## config.mk

```make
export PLATFORM = asap7
export DESIGN_NAME = game_turn_scheduler
export DESIGN_NICKNAME = d
export VERILOG_FILES = /design/src/rtl/game_pkg.sv /design/src/rtl/game_turn_scheduler_turn_timer.sv /design/src/rtl/game_turn_scheduler.sv
export SDC_FILE = /design/constraint.sdc
export NUM_CORES = 1
export LEC_CHECK = 0
export ABC_AREA = 0
export ABC_CLOCK_PERIOD_IN_PS = 469
export BUFFER_PORTS_ARGS = -buffer_cell BUFx2_ASAP7_75t_R
export CAP_MARGIN = 25
export CORE_UTILIZATION = 55
export CORNER = TC
export DETAILED_ROUTE_END_ITERATION = 8
export MAX_ROUTING_LAYER = M5
export PLACE_DENSITY_LB_ADDON = 0.2
export SLEW_MARGIN = 25
export SYNTH_ARGS = -nofsm -noshare
export SYNTH_HDL_FRONTEND = slang
export SYNTH_SLANG_ARGS = --single-unit
```

## constraint.sdc

```tcl
# times in ps, capacitances in fF
create_clock -name CLOCK_50 -period 469 [get_ports CLOCK_50]
set_input_delay 93.8 -clock CLOCK_50 [delete_from_list [all_inputs] [get_ports CLOCK_50]]
set_output_delay 93.8 -clock CLOCK_50 [all_outputs]
set_load 2 [all_outputs]
```

## src/rtl/game_pkg.sv

```systemverilog
// Shared types and constants for the two-player turn scheduler.
//   state_t      : scheduler FSM states
//   P1 / P2      : activePlayer encodings
//   WIN_*        : winner output codes
//   decide_winner: maps final scores to a winner code
package game_pkg;

  typedef enum logic [1:0] {
    IDLE   = 2'd0,
    TURN   = 2'd1,
    SWITCH = 2'd2,
    FINISH = 2'd3
  } state_t;

  localparam logic P1 = 1'b0;
  localparam logic P2 = 1'b1;

  localparam logic [1:0] WIN_NONE = 2'b00;
  localparam logic [1:0] WIN_P1   = 2'b01;
  localparam logic [1:0] WIN_P2   = 2'b10;
  localparam logic [1:0] WIN_TIE  = 2'b11;

  function automatic logic [1:0] decide_winner(input logic [7:0] s1, input logic [7:0] s2);
    if (s1 > s2)      return WIN_P1;
    else if (s2 > s1) return WIN_P2;
    else              return WIN_TIE;
  endfunction

endpackage

```

## src/rtl/game_turn_scheduler_turn_timer.sv

```systemverilog
// turn_timer: one-second prescaler plus 8-bit seconds down-counter.
//   CLOCK_50 : clock (posedge)
//   reset    : synchronous active-high reset
//   load     : restart the turn (tick=0, secsLeft=TURN_SECS)
//   enable   : count this cycle (high while a turn is running)
//   secsLeft : seconds remaining in the turn
//   timeout  : strobe on the second tick that takes secsLeft from 1 to 0
module turn_timer #(
  parameter int unsigned TICKS_PER_SEC = 50_000_000,
  parameter int unsigned TURN_SECS     = 10
) (
  input  logic       CLOCK_50,
  input  logic       reset,
  input  logic       load,
  input  logic       enable,
  output logic [7:0] secsLeft,
  output logic       timeout
);

  localparam int unsigned TW = (TICKS_PER_SEC > 1) ? $clog2(TICKS_PER_SEC) : 1;

  logic [TW-1:0] tick;
  logic          sec_tick;

  assign sec_tick = enable && (tick == TW'(TICKS_PER_SEC - 1));
  assign timeout  = sec_tick && (secsLeft == 8'd1);

  always_ff @(posedge CLOCK_50) begin
    if (reset) begin
      tick     <= '0;
      secsLeft <= '0;
    end else if (load) begin
      tick     <= '0;
      secsLeft <= 8'(TURN_SECS);
    end else if (enable) begin
      tick <= sec_tick ? '0 : tick + TW'(1);
      if (sec_tick && secsLeft != '0)
        secsLeft <= secsLeft - 8'd1;
    end
  end

endmodule

```

## src/rtl/game_turn_scheduler.sv

```systemverilog
// game_turn_scheduler: alternates timed turns between two players, keeps
// scores and rounds, pulses GameOver at the end of the last round.
//   CLOCK_50     : clock (posedge)
//   reset        : synchronous active-high reset
//   gamePlaying  : level, high while a game session is in progress
//   p_done[1:0]  : per-player early end-of-turn pulses
//   point        : credit one point to the active player
//   activePlayer : 0 = P1, 1 = P2
//   turnActive   : high while a turn is running
//   secsLeft     : seconds left in the current turn
//   round        : current round (0 after reset until the first start)
//   score1/2     : saturating player scores
//   GameOver     : one-cycle pulse at game end
//   winner       : 01 P1, 10 P2, 11 tie, 00 none
module game_turn_scheduler
  import game_pkg::*;
#(
  parameter int unsigned TICKS_PER_SEC = 50_000_000,
  parameter int unsigned TURN_SECS     = 10,
  parameter int unsigned NUM_ROUNDS    = 3
) (
  input  logic       CLOCK_50,
  input  logic       reset,
  input  logic       gamePlaying,
  input  logic [1:0] p_done,
  input  logic       point,
  output logic       activePlayer,
  output logic       turnActive,
  output logic [7:0] secsLeft,
  output logic [3:0] round,
  output logic [7:0] score1,
  output logic [7:0] score2,
  output logic       GameOver,
  output logic [1:0] winner
);

  state_t state, state_n;
  logic   prev_playing;
  logic   start, turn_end, last_turn;
  logic   timer_load, timer_en, timeout;

  assign start      = gamePlaying & ~prev_playing;
  assign turn_end   = p_done[activePlayer] | timeout;
  assign last_turn  = (activePlayer == P2) && (round == 4'(NUM_ROUNDS));
  assign timer_en   = (state == TURN);
  assign turnActive = (state == TURN);
  assign GameOver   = (state == FINISH);

  turn_timer #(
    .TICKS_PER_SEC(TICKS_PER_SEC),
    .TURN_SECS    (TURN_SECS)
  ) u_timer (
    .CLOCK_50(CLOCK_50),
    .reset   (reset),
    .load    (timer_load),
    .enable  (timer_en),
    .secsLeft(secsLeft),
    .timeout (timeout)
  );

  always_ff @(posedge CLOCK_50) begin
    if (reset) state <= IDLE;
    else       state <= state_n;
  end

  always_comb begin
    state_n    = state;
    timer_load = 1'b0;
    unique case (state)
      IDLE: begin
        if (start) begin
          state_n    = TURN;
          timer_load = 1'b1;
        end
      end
      TURN: begin
        if (!gamePlaying)  state_n = IDLE;
        else if (turn_end) state_n = SWITCH;
      end
      SWITCH: begin
        if (!gamePlaying)   state_n = IDLE;
        else if (last_turn) state_n = FINISH;
        else begin
          state_n    = TURN;
          timer_load = 1'b1;
        end
      end
      FINISH:  state_n = IDLE;
      default: state_n = IDLE;
    endcase
  end

  always_ff @(posedge CLOCK_50) begin
    if (reset) begin
      // Held high through reset so a session already in progress must drop
      // and rise again before a new game can start.
      prev_playing <= 1'b1;
      activePlayer <= P1;
      round        <= '0;
      score1       <= '0;
      score2       <= '0;
      winner       <= WIN_NONE;
    end else begin
      prev_playing <= gamePlaying;
      unique case (state)
        IDLE: begin
          if (start) begin
            activePlayer <= P1;
            round        <= 4'd1;
            score1       <= '0;
            score2       <= '0;
            winner       <= WIN_NONE;
          end
        end
        TURN: begin
          if (point) begin
            if (activePlayer == P1) begin
              if (score1 != '1) score1 <= score1 + 8'd1;
            end else begin
              if (score2 != '1) score2 <= score2 + 8'd1;
            end
          end
        end
        SWITCH: begin
          if (gamePlaying) begin
            // Scores are frozen in SWITCH, so the winner is resolved here and
            // is already valid on the GameOver cycle.
            if (last_turn) begin
              winner <= decide_winner(score1, score2);
            end else begin
              activePlayer <= ~activePlayer;
              if (activePlayer == P2) round <= round + 4'd1;
            end
          end
        end
        default: ;
      endcase
    end
  end

endmodule
```

# Word level (Yosys, flattened, before mapping)
# Cells that the tools add are included.
[op_classes] n_bitwise=4 mux=40 n_lt_le_gt_ge=3 n_eq_ne=19 addsub=5 n_reduce_logical=19
[op_table] cell="8-bit two-way mux" n=7
[op_table] cell="8-bit case mux with 2 select lines" n=2
[op_table] cell="4-bit two-way mux" n=7
[op_table] cell="26-bit by 1-bit adder with 26-bit output (second input constant)" n=1
[op_table] cell="26-bit equality test (second input constant)" n=1
[op_table] cell="26-bit two-way mux" n=1
[op_table] cell="2-bit inequality test (second input constant)" n=10
[op_table] cell="2-bit two-way mux" n=9
[op_table] cell="8-bit by 1-bit adder with 8-bit output (second input constant)" n=2
[op_table] cell="8-bit > comparator" n=2
[op_table] cell="8-bit inequality test (second input constant)" n=2
[op_table] cell="5-bit AND reduction" n=3
[op_table] cell="1-bit two-way mux" n=9
[op_table] cell="8-bit by 1-bit equality test with 1-bit output (second input constant)" n=1
[op_table] cell="2-bit case mux with 4 select lines" n=1
[op_table] cell="4-bit case mux with 2 select lines" n=1
[op_table] cell="4-bit AND reduction" n=2
[op_table] cell="2-bit nonzero test" n=4
[op_table] cell="8-bit nonzero test" n=1
[op_table] cell="8-bit by 1-bit subtractor with 8-bit output (second input constant)" n=1
[op_table] cell="2-bit AND reduction" n=3
[op_table] cell="4-bit by 1-bit adder with 4-bit output (second input constant)" n=1
[op_table] cell="2-bit equality test (second input constant)" n=2
[op_table] cell="4-bit by 2-bit equality test with 1-bit output (second input constant)" n=1
[op_table] cell="other kinds (11)" n=16
[word_totals] register_bits=60 output_inout_bits=33

# Depth between registers and ports, before layout
# Gate-level depths: netlist (run 1).
[logic_depth] ltp_word=7 mapped_depth=9 ltp_nobuf=6

# Modules after synthesis
# Synthesis (run 1) repeated with hierarchy kept, for this count alone.
[unflattened] hier_cells=452 area_unflattened_um2=54.588
[by_module_without_submodules] module="turn_timer" cells_per_inst=225 seq_area_each_um2=9.914 area_per_inst_um2=27.687 instances=1
[by_module_without_submodules] module="game_turn_scheduler" cells_per_inst=227 seq_area_each_um2=7.582 area_per_inst_um2=26.900 instances=1

# Worst setup path after synthesis (run 1)
# OpenSTA, ideal clock, no wires.
[synth_path] kind="register -> register" from="reg u_timer.tick[3]" to="reg u_timer.tick[23]" path_stages_with_launch=9 t_arrival_ps=342.7 slack_ps=111.4 required_ps=454.2 path_buffers=2 cell_sequence="DFFHQNx1 OR2x2 OR5x1 BUFx6f OR5x1 BUFx6f OR5x1 XOR2x2 AND2x4"
[synth_via] elab_chain_len=3 elab_cells_between_ends=4 classes_between="add/sub: 1; eq/ne: 1; mux: 1; reduce/logical: 1"
[synth_rtl] item="start: declaration" line_no="game_turn_scheduler_turn_timer.sv:22" text="logic [TW-1:0] tick;"
[synth_rtl] item="start signal: assignment" line_no="game_turn_scheduler_turn_timer.sv:36" text="tick <= sec_tick ? '0 : tick + TW'(1);"
[synth_rtl] item="parallel branches: the longest is 2 deep, another holds 26-bit by 1-bit adder with 26-bit output"
[synth_rtl] item="26-bit two-way mux *" line_no="game_turn_scheduler_turn_timer.sv:36"
# Every way passes the cells marked *.
# A chain may end at the register's enable or synchronous reset.

# Worst setup path in the final report (run 1)
[layout_path] from="reg state[1]" to="reg u_timer.tick[23]"
[layout_via] elab_chain_len=3 elab_cells_between_ends=7 classes_between="eq/ne: 2; mux: 2; reduce/logical: 3"
[layout_rtl] item="start: declaration" line_no="game_turn_scheduler.sv:37" text="state_t state, state_n;"
[layout_rtl] item="start signal: assignment" line_no="game_turn_scheduler.sv:63" text="else state <= state_n;"
[layout_rtl] item="2-bit equality test, or another cell as far along" line_no="game_turn_scheduler.sv:69" text="unique case (state)"
[layout_rtl] item="1-bit case mux with 2 select lines or 1-bit logical AND (tied branches)" line_no="game_turn_scheduler.sv:69, game_turn_scheduler_turn_timer.sv:25"
[layout_rtl] item="2-bit OR reduction (no source line) or 26-bit two-way mux (tied branches)"
# Several ways; a longest one is shown, not always the timed one.

==> summary.md, run 1 <==
| Metric | Value |
|---|---|
| Root buffer selected by CTS | BUFx2_ASAP7_75t_R |
| Clock latency on the worst-skew pair | around 63 ps |
| Number of nets still failing antenna checks after routing | 0 |
| Min cycle time layout | just under 400 ps |
| Average wire per cell in the routed design | ~1.8 um |
| Global-route wire length before repair | roughly 1500 um |
| Core region area | approximately 86 um2 |
| Number of placed instances with taps included | 478 |
| Detailed router's first-iteration violation count | between 90 and 100 |
| Number of H-tree branching levels | 3 |
| WP data required | 521 ps |
| Power density of the placed cells | 5590 nW/um2 |
| CTS-repair resized insts | 0 |
| R2R setup slack | between 70 and 80 ps |
| Leakage dissipation | 0.05218 uW |
| Period utilization | about 85% |
| Clock tree from TritonCTS | built |
| Area fraction of the dominant cell type after synthesis | about 36% |
| Most common cell type on the critical path | OR5x1_ASAP7_75t_R |
| M3 Wirelength | roughly 420 um |
| Net count after synthesis | between 300 and 400 |
| Number of sinks on the clock net | 60 |
| Via count normalized by instance count | just over 7 |
| Number of pins with negative max-slew slack in the final report | 0 |
| DRC Markers | 0 |
| Number of max-capacitance violations reported | 0 |
| Most frequent cell after synthesis | DFFHQNx1_ASAP7_75t_R |
| Placement row count | 34 |
| Dominant delay contributor by cell family on the critical path | simple AND/OR/NAND/NOR gates |
| Starting Density | a little under three fifths |
| Least-Margin Pin Slew | roughly 130 ps |
| TritonCTS buffer count | 9 |
| Leading post-synthesis cells by instance count | DFFHQNx1_ASAP7_75t_R, INVx1_ASAP7_75t_R, OR3x1_ASAP7_75t_R, NAND2x1_ASAP7_75t_R, AND3x1_ASAP7_75t_R |
| Via count of the first global-routing pass | around 3,300 |
| Portion of the post-synthesis area used by sequential elements | a little over a third |
| Ranking of synthesized cells by area | DFFHQNx1_ASAP7_75t_R, OR3x1_ASAP7_75t_R, NAND2x1_ASAP7_75t_R, AND3x1_ASAP7_75t_R, AND2x2_ASAP7_75t_R |
| Die W | between 10 and 15 um |
| Core Util, Final | 62.98% |
| Post-detailed-placement cell area | roughly 52 um2 |
| Final cell area excluding filler cells | about 54 um2 |
| Final hold violations | 0 |
| Number of synthesized register bits | 60 |
| HPWL Detailed | approximately 630 um |
| Number of diodes added for antenna fixing | 0 |
| CP Capture Type | flop |
| Worst setup path class | flop to flop |
| Iteration count of the initial detailed-routing pass | 3 |
| Synth warnings | 1 |
| Total overflow reported by the global router | 0 |
| Total M4 wirelength after detailed routing | 64 um |
| Total negative slack | 0 ps |
| Arr. time, crit path | between 400 and 500 ps |
| CP max-delay cell | DFFHQNx1_ASAP7_75t_R |
| Outcome | complete, no violations |
| RSZ-0062 raised after global routing | no |
| Class of the tightest hold or removal check | primary input to flop |
| Startpoint kind of the worst setup timing path | flop |
| Routed Wire Length | approximately 870 um |
| Average instance area after synthesis | 0.1262 um2 |
| Die area | 130.8 um2 |
| Worst path buffer plus inverter count | 1 |
| Synth unique cells | 36 |
| Clock-pin slew on the worst setup and hold paths | about 33 ps |
| Largest vdd supply drop | ~1.7 mV |
| Crit path max fanout | 10 |
| Routability cong. | 0.5720 |
| Worst-case clock skew | 5.446 ps |
| Post-synthesis instance total | 388 |
| Prevailing post-synth register cell | DFFHQNx1_ASAP7_75t_R |
| Hold Worst Slack | 58.78 ps |
| # IOs | 39 |
| Buffers from clock root to sink, at most | 2 |
| Number of nets in the finished design | 427 |
| Area added between synthesis and finish | 10.93% |
| Share of layout cells above drive strength 1 | 33.10% |
| Total setup buffers inserted after CTS | 0 |
| Combined global-route utilization of all metal layers | between 10% and 20% |
| Die height | roughly 11 um |
| Largest stage delay on the critical path | about 96 ps |
| Mapped cell area | 48.97 um2 |
| Count of vias placed by the detailed router | between 3,000 and 4,000 |
| Most area-hungry cell type in the Yosys netlist | DFFHQNx1_ASAP7_75t_R |
| Hold Buf Count CTS | 0 |
| Maximum number of pins on one net before global-route repair | 22 |
| Finish-stage setup viols | 0 |
| Share of synthesized flip-flops with an asynchronous set or reset | 0% |
| Number of non-filler instances in the completed layout | roughly 490 |
| Detailed-routing wirelength on M2 | between 300 and 400 um |
| Max Clk Rate | approximately 2500 MHz |
| Number of input and output port buffers inserted | 38 |
| Chain of cells forming the critical path | INVx4, OR5x1, OR5x1, OR5x1, XOR2x2, AND2x4 |
| Headroom to the max-slew limit | 58.00% |
==> stage by stage <==
step	setup slack, ps	total power (uW)
after floorplan	111.4	181.0
after CTS	72.24	304.6
after detailed placement	78.73	185.0
after global routing	58.03	310.7
after global placement	84.97	184.8
final	72.63	303.7
==> power breakdown <==
part	total, uW	switching (uW)	leakage (uW)	internal (uW)
registers	154	2.14	0.0131	152
clock network	125	56.9	0.00236	68.5
logic	24.0	14.1	0.0367	9.87
total	304	73.1	0.0522	231
==> cell families after synthesis <==
| family | Yosys count | synth area share (%) |
|---|---|---|
| compound gates | 73 | 16.70 |
| simple gates | 170 | 32.96 |
| flops | 60 | 35.72 |
| buf+inv | 62 | 7.085 |
| xor+xnor | 22 | 7.264 |
| fa+ha+maj | 1 | 0.2679 |
==> area by class of cell <==
class | count | area [um2]
fill | 480 | 31.93
clock inverter | 1 | 0.07290
inverter | 43 | 1.925
tap | 68 | 1.983
clock buffer | 15 | 1.808
multi-input combinational | 266 | 28.01
timing repair buffer | 41 | 3.033
sequential | 60 | 17.50
==> layout by cell type (no fill, tap or decap) <==
master and n:
AND2x2_ASAP7_75t_R 22, AND2x4_ASAP7_75t_R 1, AND3x1_ASAP7_75t_R 23, AND4x1_ASAP7_75t_R 11, AND5x1_ASAP7_75t_R 7, AO21x1_ASAP7_75t_R 18, AO221x1_ASAP7_75t_R 2, AO22x1_ASAP7_75t_R 1
AO32x1_ASAP7_75t_R 4, AO33x2_ASAP7_75t_R 1, AOI211x1_ASAP7_75t_R 2, AOI21x1_ASAP7_75t_R 9, AOI221x1_ASAP7_75t_R 1, AOI22x1_ASAP7_75t_R 2, BUFx10_ASAP7_75t_R 2, BUFx2_ASAP7_75t_R 48
BUFx24_ASAP7_75t_R 1, BUFx3_ASAP7_75t_R 3, BUFx4f_ASAP7_75t_R 2, DFFHQNx1_ASAP7_75t_R 60, INVx1_ASAP7_75t_R 42, INVx3_ASAP7_75t_R 1, INVx4_ASAP7_75t_R 1, MAJx2_ASAP7_75t_R 1
NAND2x1_ASAP7_75t_R 24, NAND3x1_ASAP7_75t_R 3, NOR2x1_ASAP7_75t_R 13, NOR3x1_ASAP7_75t_R 2, OA211x2_ASAP7_75t_R 9, OA21x2_ASAP7_75t_R 12, OAI21x1_ASAP7_75t_R 12, OR2x2_ASAP7_75t_R 14
OR3x1_ASAP7_75t_R 26, OR4x1_ASAP7_75t_R 15, OR4x2_ASAP7_75t_R 3, OR5x1_ASAP7_75t_R 6, XNOR2x1_ASAP7_75t_R 2, XNOR2x2_ASAP7_75t_R 10, XOR2x2_ASAP7_75t_R 10
==> per-layer routing <==
| metal | GRT usage [%] | share of wire [%] | vias to the layer above |
|---|---|---|---|
| M6 | - | 0 | 0 |
| M4 | 2.044 | 7.3 | 30 |
| M7 | - | 0 | - |
| M2 | 19.64 | 42 | 1897 |
| M5 | 2.488 | 2.6 | 0 |
| M3 | 15.96 | 48 | 167 |
| M1 | - | - | 1423 |
==> registers in the layout, indices dropped and copies added (netlist names) <==
signal and count:
u_timer.secsLeft 8, u_timer.tick 26, prev_playing 1, score2 8, state 2, score1 8, winner 2, activePlayer 1
round 4
==> worst register-to-register path, stage by stage, from the launching register on <==
cell                  delay, ps
DFFHQNx1_ASAP7_75t_R         96
INVx4_ASAP7_75t_R            22
OR5x1_ASAP7_75t_R            69
OR5x1_ASAP7_75t_R            85
OR5x1_ASAP7_75t_R            59
XOR2x2_ASAP7_75t_R           37
AND2x4_ASAP7_75t_R           18
==> path summary, 6_finish.rpt <==
kind                        start               end  cells past startpoint
hold reg to reg   u_timer.tick[1]   u_timer.tick[1]                      2
setup reg to reg         state[1]  u_timer.tick[23]                      6
hold / removal        gamePlaying      prev_playing                      2
setup / recovery         state[1]  u_timer.tick[23]                      6
No activity file was read; power rests on OpenSTA's default activity.
==> run 2: changes to the inputs <==
Settings changed: ABC_CLOCK_PERIOD_IN_PS 469 to 330, CORE_UTILIZATION 55 to 54.
Clock period 469 ps to 330 ps, I/O delays scaled along.
==> summary.md, run 2 (synthesis results as in run 1) <==
| Metric | Value |
|---|---|
| Detailed router's first-iteration violation count | 134 |
| Routed Wire Length | around 920 um |
| Number of diodes added for antenna fixing | 0 |
| Power density of the placed cells | approximately 8000 nW/um2 |
| Core Util, Final | between 60% and 70% |
| CP Capture Type | flop |
| Routability cong. | just under 0.6 |
| Via count normalized by instance count | approximately 7.0 |
| Dominant delay contributor by cell family on the critical path | simple AND/OR/NAND/NOR gates |
| Average wire per cell in the routed design | ~1.7 um |
| Worst setup path endpoint | u_timer.tick[22] |
| M3 Wirelength | between 400 and 500 um |
| Starting Density | between 50% and 60% |
| Class of the tightest hold or removal check | primary input to flop |
| Buffers from clock root to sink, at most | 2 |
| Number of nets still failing antenna checks after routing | 0 |
| Number of nets in the finished design | between 400 and 500 |
| WP depth | 6 |
| Clock tree from TritonCTS | built |
| Headroom to the max-slew limit | between 70% and 80% |
| Die area | 132.8 um2 |
| Most common cell after layout, fill and taps aside | DFFHQNx1_ASAP7_75t_R |
| # IOs | 39 |
| Via count of the first global-routing pass | ~3,300 |
| Global-route wire length before repair | between 1500 and 2000 um |
| Die W | ~12 um |
| Total M4 wirelength after detailed routing | roughly 81 um |
| Detailed-routing wirelength on M2 | about 400 um |
| Combined global-route utilization of all metal layers | approximately 11% |
| Number of sinks on the clock net | 60 |
| Leakage dissipation | roughly 0.059 uW |
| Worst setup path class | flop to flop |
| Max Clk Rate | approximately 3100 MHz |
| Root buffer selected by CTS | BUFx2_ASAP7_75t_R |
| DRC Markers | 0 |
| Iteration count of the initial detailed-routing pass | 3 |
| Maximum number of pins on one net before global-route repair | 22 |
| Clock latency on the worst-skew pair | 63 ps |
| WP data required | approximately 380 ps |
| Sequential Area | approximately 17 um2 |
| Period utilization | between 90% and 100% |
| Count of vias placed by the detailed router | roughly 3,700 |
| Number of non-filler instances in the completed layout | between 500 and 600 |
| Final hold violations | 0 |
| Die height | 11.52 um |
| Hold path start | reset |
| Number of pins with negative max-slew slack in the final report | 0 |
| Clock-pin slew on the worst setup and hold paths | 33 ps |
| Post-detailed-placement cell area | ~55 um2 |
| Min cycle time layout | between 300 and 400 ps |
| Register containing the most flip-flops in the final layout | u_timer.tick |
| Worst path buffer plus inverter count | 0 |
| Share of layout cells above drive strength 1 | between 30% and 40% |
| RSZ-0062 raised after global routing | no |
| Minimum setup slack in the final design | 5.954 ps |
| Number of max-capacitance violations reported | 0 |
| Reg-to-Reg Start | u_timer.tick[2] |
| Multi-input combinational cell area | approximately 28 um2 |
| Placement row count | 34 |
| TritonCTS buffer count | 9 |
| Total overflow reported by the global router | 0 |
| Total of fill cells in the finished design | 480 |
| Crit path from | u_timer.tick[2] |
| Largest vdd supply drop | just over 3 mV |
| Core region area | just under 90 um2 |
| Reg-to-reg critical path endpoint | u_timer.tick[22] |
| Arr. time, crit path | between 300 and 400 ps |
| Number of input and output port buffers inserted | 38 |
| Flip-flop count of the largest register after layout | 26 |
| Crit path max fanout | 8 |
| Chain of cells forming the critical path | OR2x2, OR5x1, OR5x2, OR4x2, XOR2x2, AND2x2 |
| Number of H-tree branching levels | 3 |
| Largest stage delay on the critical path | approximately 72 ps |
| CP max-delay cell | OR5x2_ASAP7_75t_R |
| R2R cell count | 6 |
| Total negative slack | 0 ps |
| Hold Buf Count CTS | 0 |
| Area added between synthesis and finish | 17.74% |
| Finish-stage setup viols | 0 |
| Final cell area excluding filler cells | a little under 60 um2 |
| HPWL Detailed | approximately 690 um |
| Setup Slack @ Placement | between 7 and 8 ps |
| Least-Margin Pin Slew | between 70 and 80 ps |
| Startpoint kind of the worst setup timing path | flop |
| Number of placed instances with taps included | roughly 500 |
| Outcome | complete, no violations |
| R2R setup slack | 6 ps |
| Top library cells by usage in the layout, fill and taps aside | DFFHQNx1_ASAP7_75t_R, BUFx2_ASAP7_75t_R, INVx1_ASAP7_75t_R, BUFx3_ASAP7_75t_R, OR3x1_ASAP7_75t_R |
| Highest routed layer | M5 |
| Worst-case clock skew | roughly 6.8 ps |
-- run 2: cell count changes in the layout (fill, tap and decap cells not counted) --
| cell | previous run | this run |
|---|---|---|
| OR5x2_ASAP7_75t_R | 0 | 1 |
| INVx1_ASAP7_75t_R | 42 | 41 |
| BUFx3_ASAP7_75t_R | 3 | 37 |
| OR5x1_ASAP7_75t_R | 6 | 5 |
| BUFx2_ASAP7_75t_R | 48 | 49 |
| BUFx24_ASAP7_75t_R | 1 | 2 |
| BUFx4f_ASAP7_75t_R | 2 | 1 |
-- run 2: cell type report --
type	instances	share of cell area (%)
multi-input combinational	266	48.60
tap	68	3.439
sequential	60	30.34
clock buffer	16	3.818
timing repair buffer	75	10.42
inverter	43	3.388
-- run 2: layer usage --
layer	vias to the layer above	track usage (%)
M7	-	-
M6	0	-
M5	0	2.071
M4	33	2.899
M3	183	15.59
M2	1990	21.74
M1	1494	-
-- run 2: timing repair --
item	4_1_cts	5_1_grt
pin swaps	0	3
hold endpoints to repair	0	0
setup endpoints to repair	1	3
setup buffers	0	9
resized for setup	1	2
-- run 2: report_power, final --
group,internal [uW],switching (uW)
combinational,17.5,21.4
sequential,216,2.57
clock,124,80.8
-- run 2: how the worst min path moves through the flow --
stage / to / slack, ps / depth (start not counted)
2_1_floorplan: u_timer.tick[1] / 64 / 2
3_3_place_gp: winner[1] / 68 / 2
3_5_place_dp: u_timer.tick[24] / 69 / 2
4_1_cts: score1[5] / 26 / 2
5_1_grt: score1[5] / 22 / 2
6_report: score1[5] / 27 / 2
-- run 2: stage by stage --
step,power [uW],hold WS [ps]
floorplan,257.3,64.00
global placement,264.4,67.71
detailed placement,264.6,69.09
CTS,462.1,25.70
global route,473.4,22.06
finish,462.2,27.28
-- run 2: worst reg2reg max path, stage by stage (launching register included) --
cell and delay [ps]:
DFFHQNx1_ASAP7_75t_R 58, OR2x2_ASAP7_75t_R 28, OR5x1_ASAP7_75t_R 53, OR5x2_ASAP7_75t_R 72, OR4x2_ASAP7_75t_R 50, XOR2x2_ASAP7_75t_R 33
AND2x2_ASAP7_75t_R 19
==> run 3: changes to the inputs <==
Settings changed: CORE_MARGIN set to 1.2.
==> summary.md, run 3 (synthesis results as in run 1) <==
| Metric | Value |
|---|---|
| Via count of the first global-routing pass | roughly 3,400 |
| End point of the most critical hold path | prev_playing |
| Finish-stage setup viols | 0 |
| Maximum number of pins on one net before global-route repair | 22 |
| Die W | roughly 12 um |
| R2R setup slack | ~5.7 ps |
| Number of sinks on the clock net | 60 |
| Number of input and output port buffers inserted | 38 |
| Startpoint kind of the worst setup timing path | flop |
| Final cell area excluding filler cells | ~57 um2 |
| Combined global-route utilization of all metal layers | 10.69% |
| Number of pins with negative max-slew slack in the final report | 0 |
| Share of layout cells above drive strength 1 | a little under two fifths |
| Total power | ~430 uW |
| Hold Buf Count CTS | 0 |
| Die area | between 100 and 150 um2 |
| Total overflow reported by the global router | 0 |
| Detailed router's first-iteration violation count | roughly 100 |
| Arr. time, crit path | roughly 370 ps |
| Power density of the placed cells | approximately 7500 nW/um2 |
| Setup Slack @ Placement | a little under 0.3 ps |
| Global-route wire length before repair | 1515 um |
| Leakage dissipation | 0.05853 uW |
| WP data required | 380 ps |
| Core region area | roughly 87 um2 |
| Reg-to-Reg Start | u_timer.tick[2] |
| Routability cong. | roughly 0.61 |
| DRC Markers | 0 |
| Reg-to-reg critical path endpoint | u_timer.tick[22] |
| RSZ-0062 raised after global routing | yes |
| Starting Density | a little under three fifths |
| Routed Wire Length | between 900 and 1000 um |
| Number of nets in the finished design | 460 |
| CP Capture Type | flop |
| Number of max-capacitance violations reported | 0 |
| Hold path start | gamePlaying |
| Register containing the most flip-flops in the final layout | u_timer.tick |
| # IOs | 39 |
| Most common cell after layout, fill and taps aside | DFFHQNx1_ASAP7_75t_R |
| Total of fill cells in the finished design | 484 |
| Final hold violations | 0 |
| Root buffer selected by CTS | BUFx2_ASAP7_75t_R |
| Average wire per cell in the routed design | between 1.5 and 2 um |
| Largest vdd supply drop | roughly 3 mV |
| Clock-pin slew on the worst setup and hold paths | slightly above 30 ps |
| Max Clk Rate | roughly 3100 MHz |
| TritonCTS buffer count | 9 |
| Post-detailed-placement cell area | about 55 um2 |
| Worst setup path class | flop to flop |
| Period utilization | a little over nine tenths |
| Crit path max fanout | 8 |
| Core Util, Final | about two thirds |
| Clock latency on the worst-skew pair | between 60 and 70 ps |
| Number of diodes added for antenna fixing | 0 |
| Number of H-tree branching levels | 3 |
| Worst-case clock skew | roughly 6.5 ps |
| Headroom to the max-slew limit | between 70% and 80% |
| Detailed-routing wirelength on M2 | 406 um |
| R2R cell count | 6 |
| Total negative slack | 0 ps |
| Minimum setup slack in the final design | around 5.7 ps |
| Iteration count of the initial detailed-routing pass | 4 |
| Buffers from clock root to sink, at most | 2 |
| Least-Margin Pin Slew | a little over 80 ps |
| Via count normalized by instance count | between 6 and 7 |
| Number of nets still failing antenna checks after routing | 0 |
| Die height | 11.92 um |
| HPWL Detailed | 709.7 um |
| Count of vias placed by the detailed router | roughly 3,700 |
| Clock tree from TritonCTS | built |
| Class of the tightest hold or removal check | primary input to flop |
| Flip-flop count of the largest register after layout | 26 |
| Placement row count | 34 |
| Top library cells by usage in the layout, fill and taps aside | DFFHQNx1_ASAP7_75t_R, BUFx2_ASAP7_75t_R, INVx1_ASAP7_75t_R, BUFx3_ASAP7_75t_R, OR3x1_ASAP7_75t_R |
| M3 Wirelength | between 400 and 500 um |
| Hold Path Stages | 2 |
| Total M4 wirelength after detailed routing | 78 um |
| Area added between synthesis and finish | 16.82% |
| Outcome | complete, no violations |
| Min cycle time layout | about 320 ps |
run 3: worst max-delay path by stage:
stage                             endpoint            start  slack [ps]  cells after the start
after global placement    u_timer.tick[23]  u_timer.tick[0]           7                      6
after detailed placement  u_timer.tick[23]  u_timer.tick[0]         0.3                      6
after CTS                 u_timer.tick[22]  u_timer.tick[2]          -2                      6
after global routing      u_timer.tick[22]  u_timer.tick[2]          -4                      6
final                     u_timer.tick[22]  u_timer.tick[2]           6                      6
after floorplan           u_timer.tick[23]  u_timer.tick[0]         -13                      8
run 3: area by class of cell:
type | count | area (um2) | share of cell area [%]
clock buffer | 15 | 1.764 | 3.084
timing repair buffer | 74 | 5.919 | 10.35
multi-input combinational | 266 | 28.02 | 48.98
inverter | 43 | 1.954 | 3.415
clock inverter | 1 | 0.07290 | 0.1274
tap | 68 | 1.983 | 3.466
sequential | 60 | 17.50 | 30.58
run 3: through the flow:
| step | cells | hold WS (ps) |
|---|---|---|
| CTS | 522 | 34.44 |
| global placement | 504 | 67.08 |
| finish | 527 | 35.64 |
| floorplan | 388 | 64.00 |
| global route | 527 | 30.83 |
| detailed placement | 504 | 68.00 |
run 3: metal layers:
| layer | global-route usage [%] | part of all wire (%) | vias to the layer above |
|---|---|---|---|
| M1 | - | - | 1490 |
| M2 | 20.83 | 44 | 1949 |
| M3 | 14.81 | 45 | 203 |
| M4 | 2.129 | 8.4 | 30 |
| M5 | 2.348 | 2.9 | 0 |
| M6 | - | 0 | 0 |
| M7 | - | 0 | - |
run 3: what timing repair did:
item	4_1_cts	5_1_grt
setup buffers	2	5
endpoints found under the setup margin	3	5
resized for setup	1	2
pin swaps	4	1
gates cloned	0	0
run 3: critical path, stage by stage, from the launching register on:
cell	delay [ps]
DFFHQNx1_ASAP7_75t_R	58
OR2x2_ASAP7_75t_R	28
OR5x1_ASAP7_75t_R	57
OR5x2_ASAP7_75t_R	69
OR4x2_ASAP7_75t_R	49
XOR2x2_ASAP7_75t_R	33
AND2x2_ASAP7_75t_R	19
run 3: power breakdown:
group          leakage, uW  switching, uW  total, uW  internal (uW)
Combinational       0.0431           21.4       38.7           17.2
Sequential          0.0131           2.52        219            216
Clock              0.00226           80.3        173           92.8
Total               0.0585            104        431            326
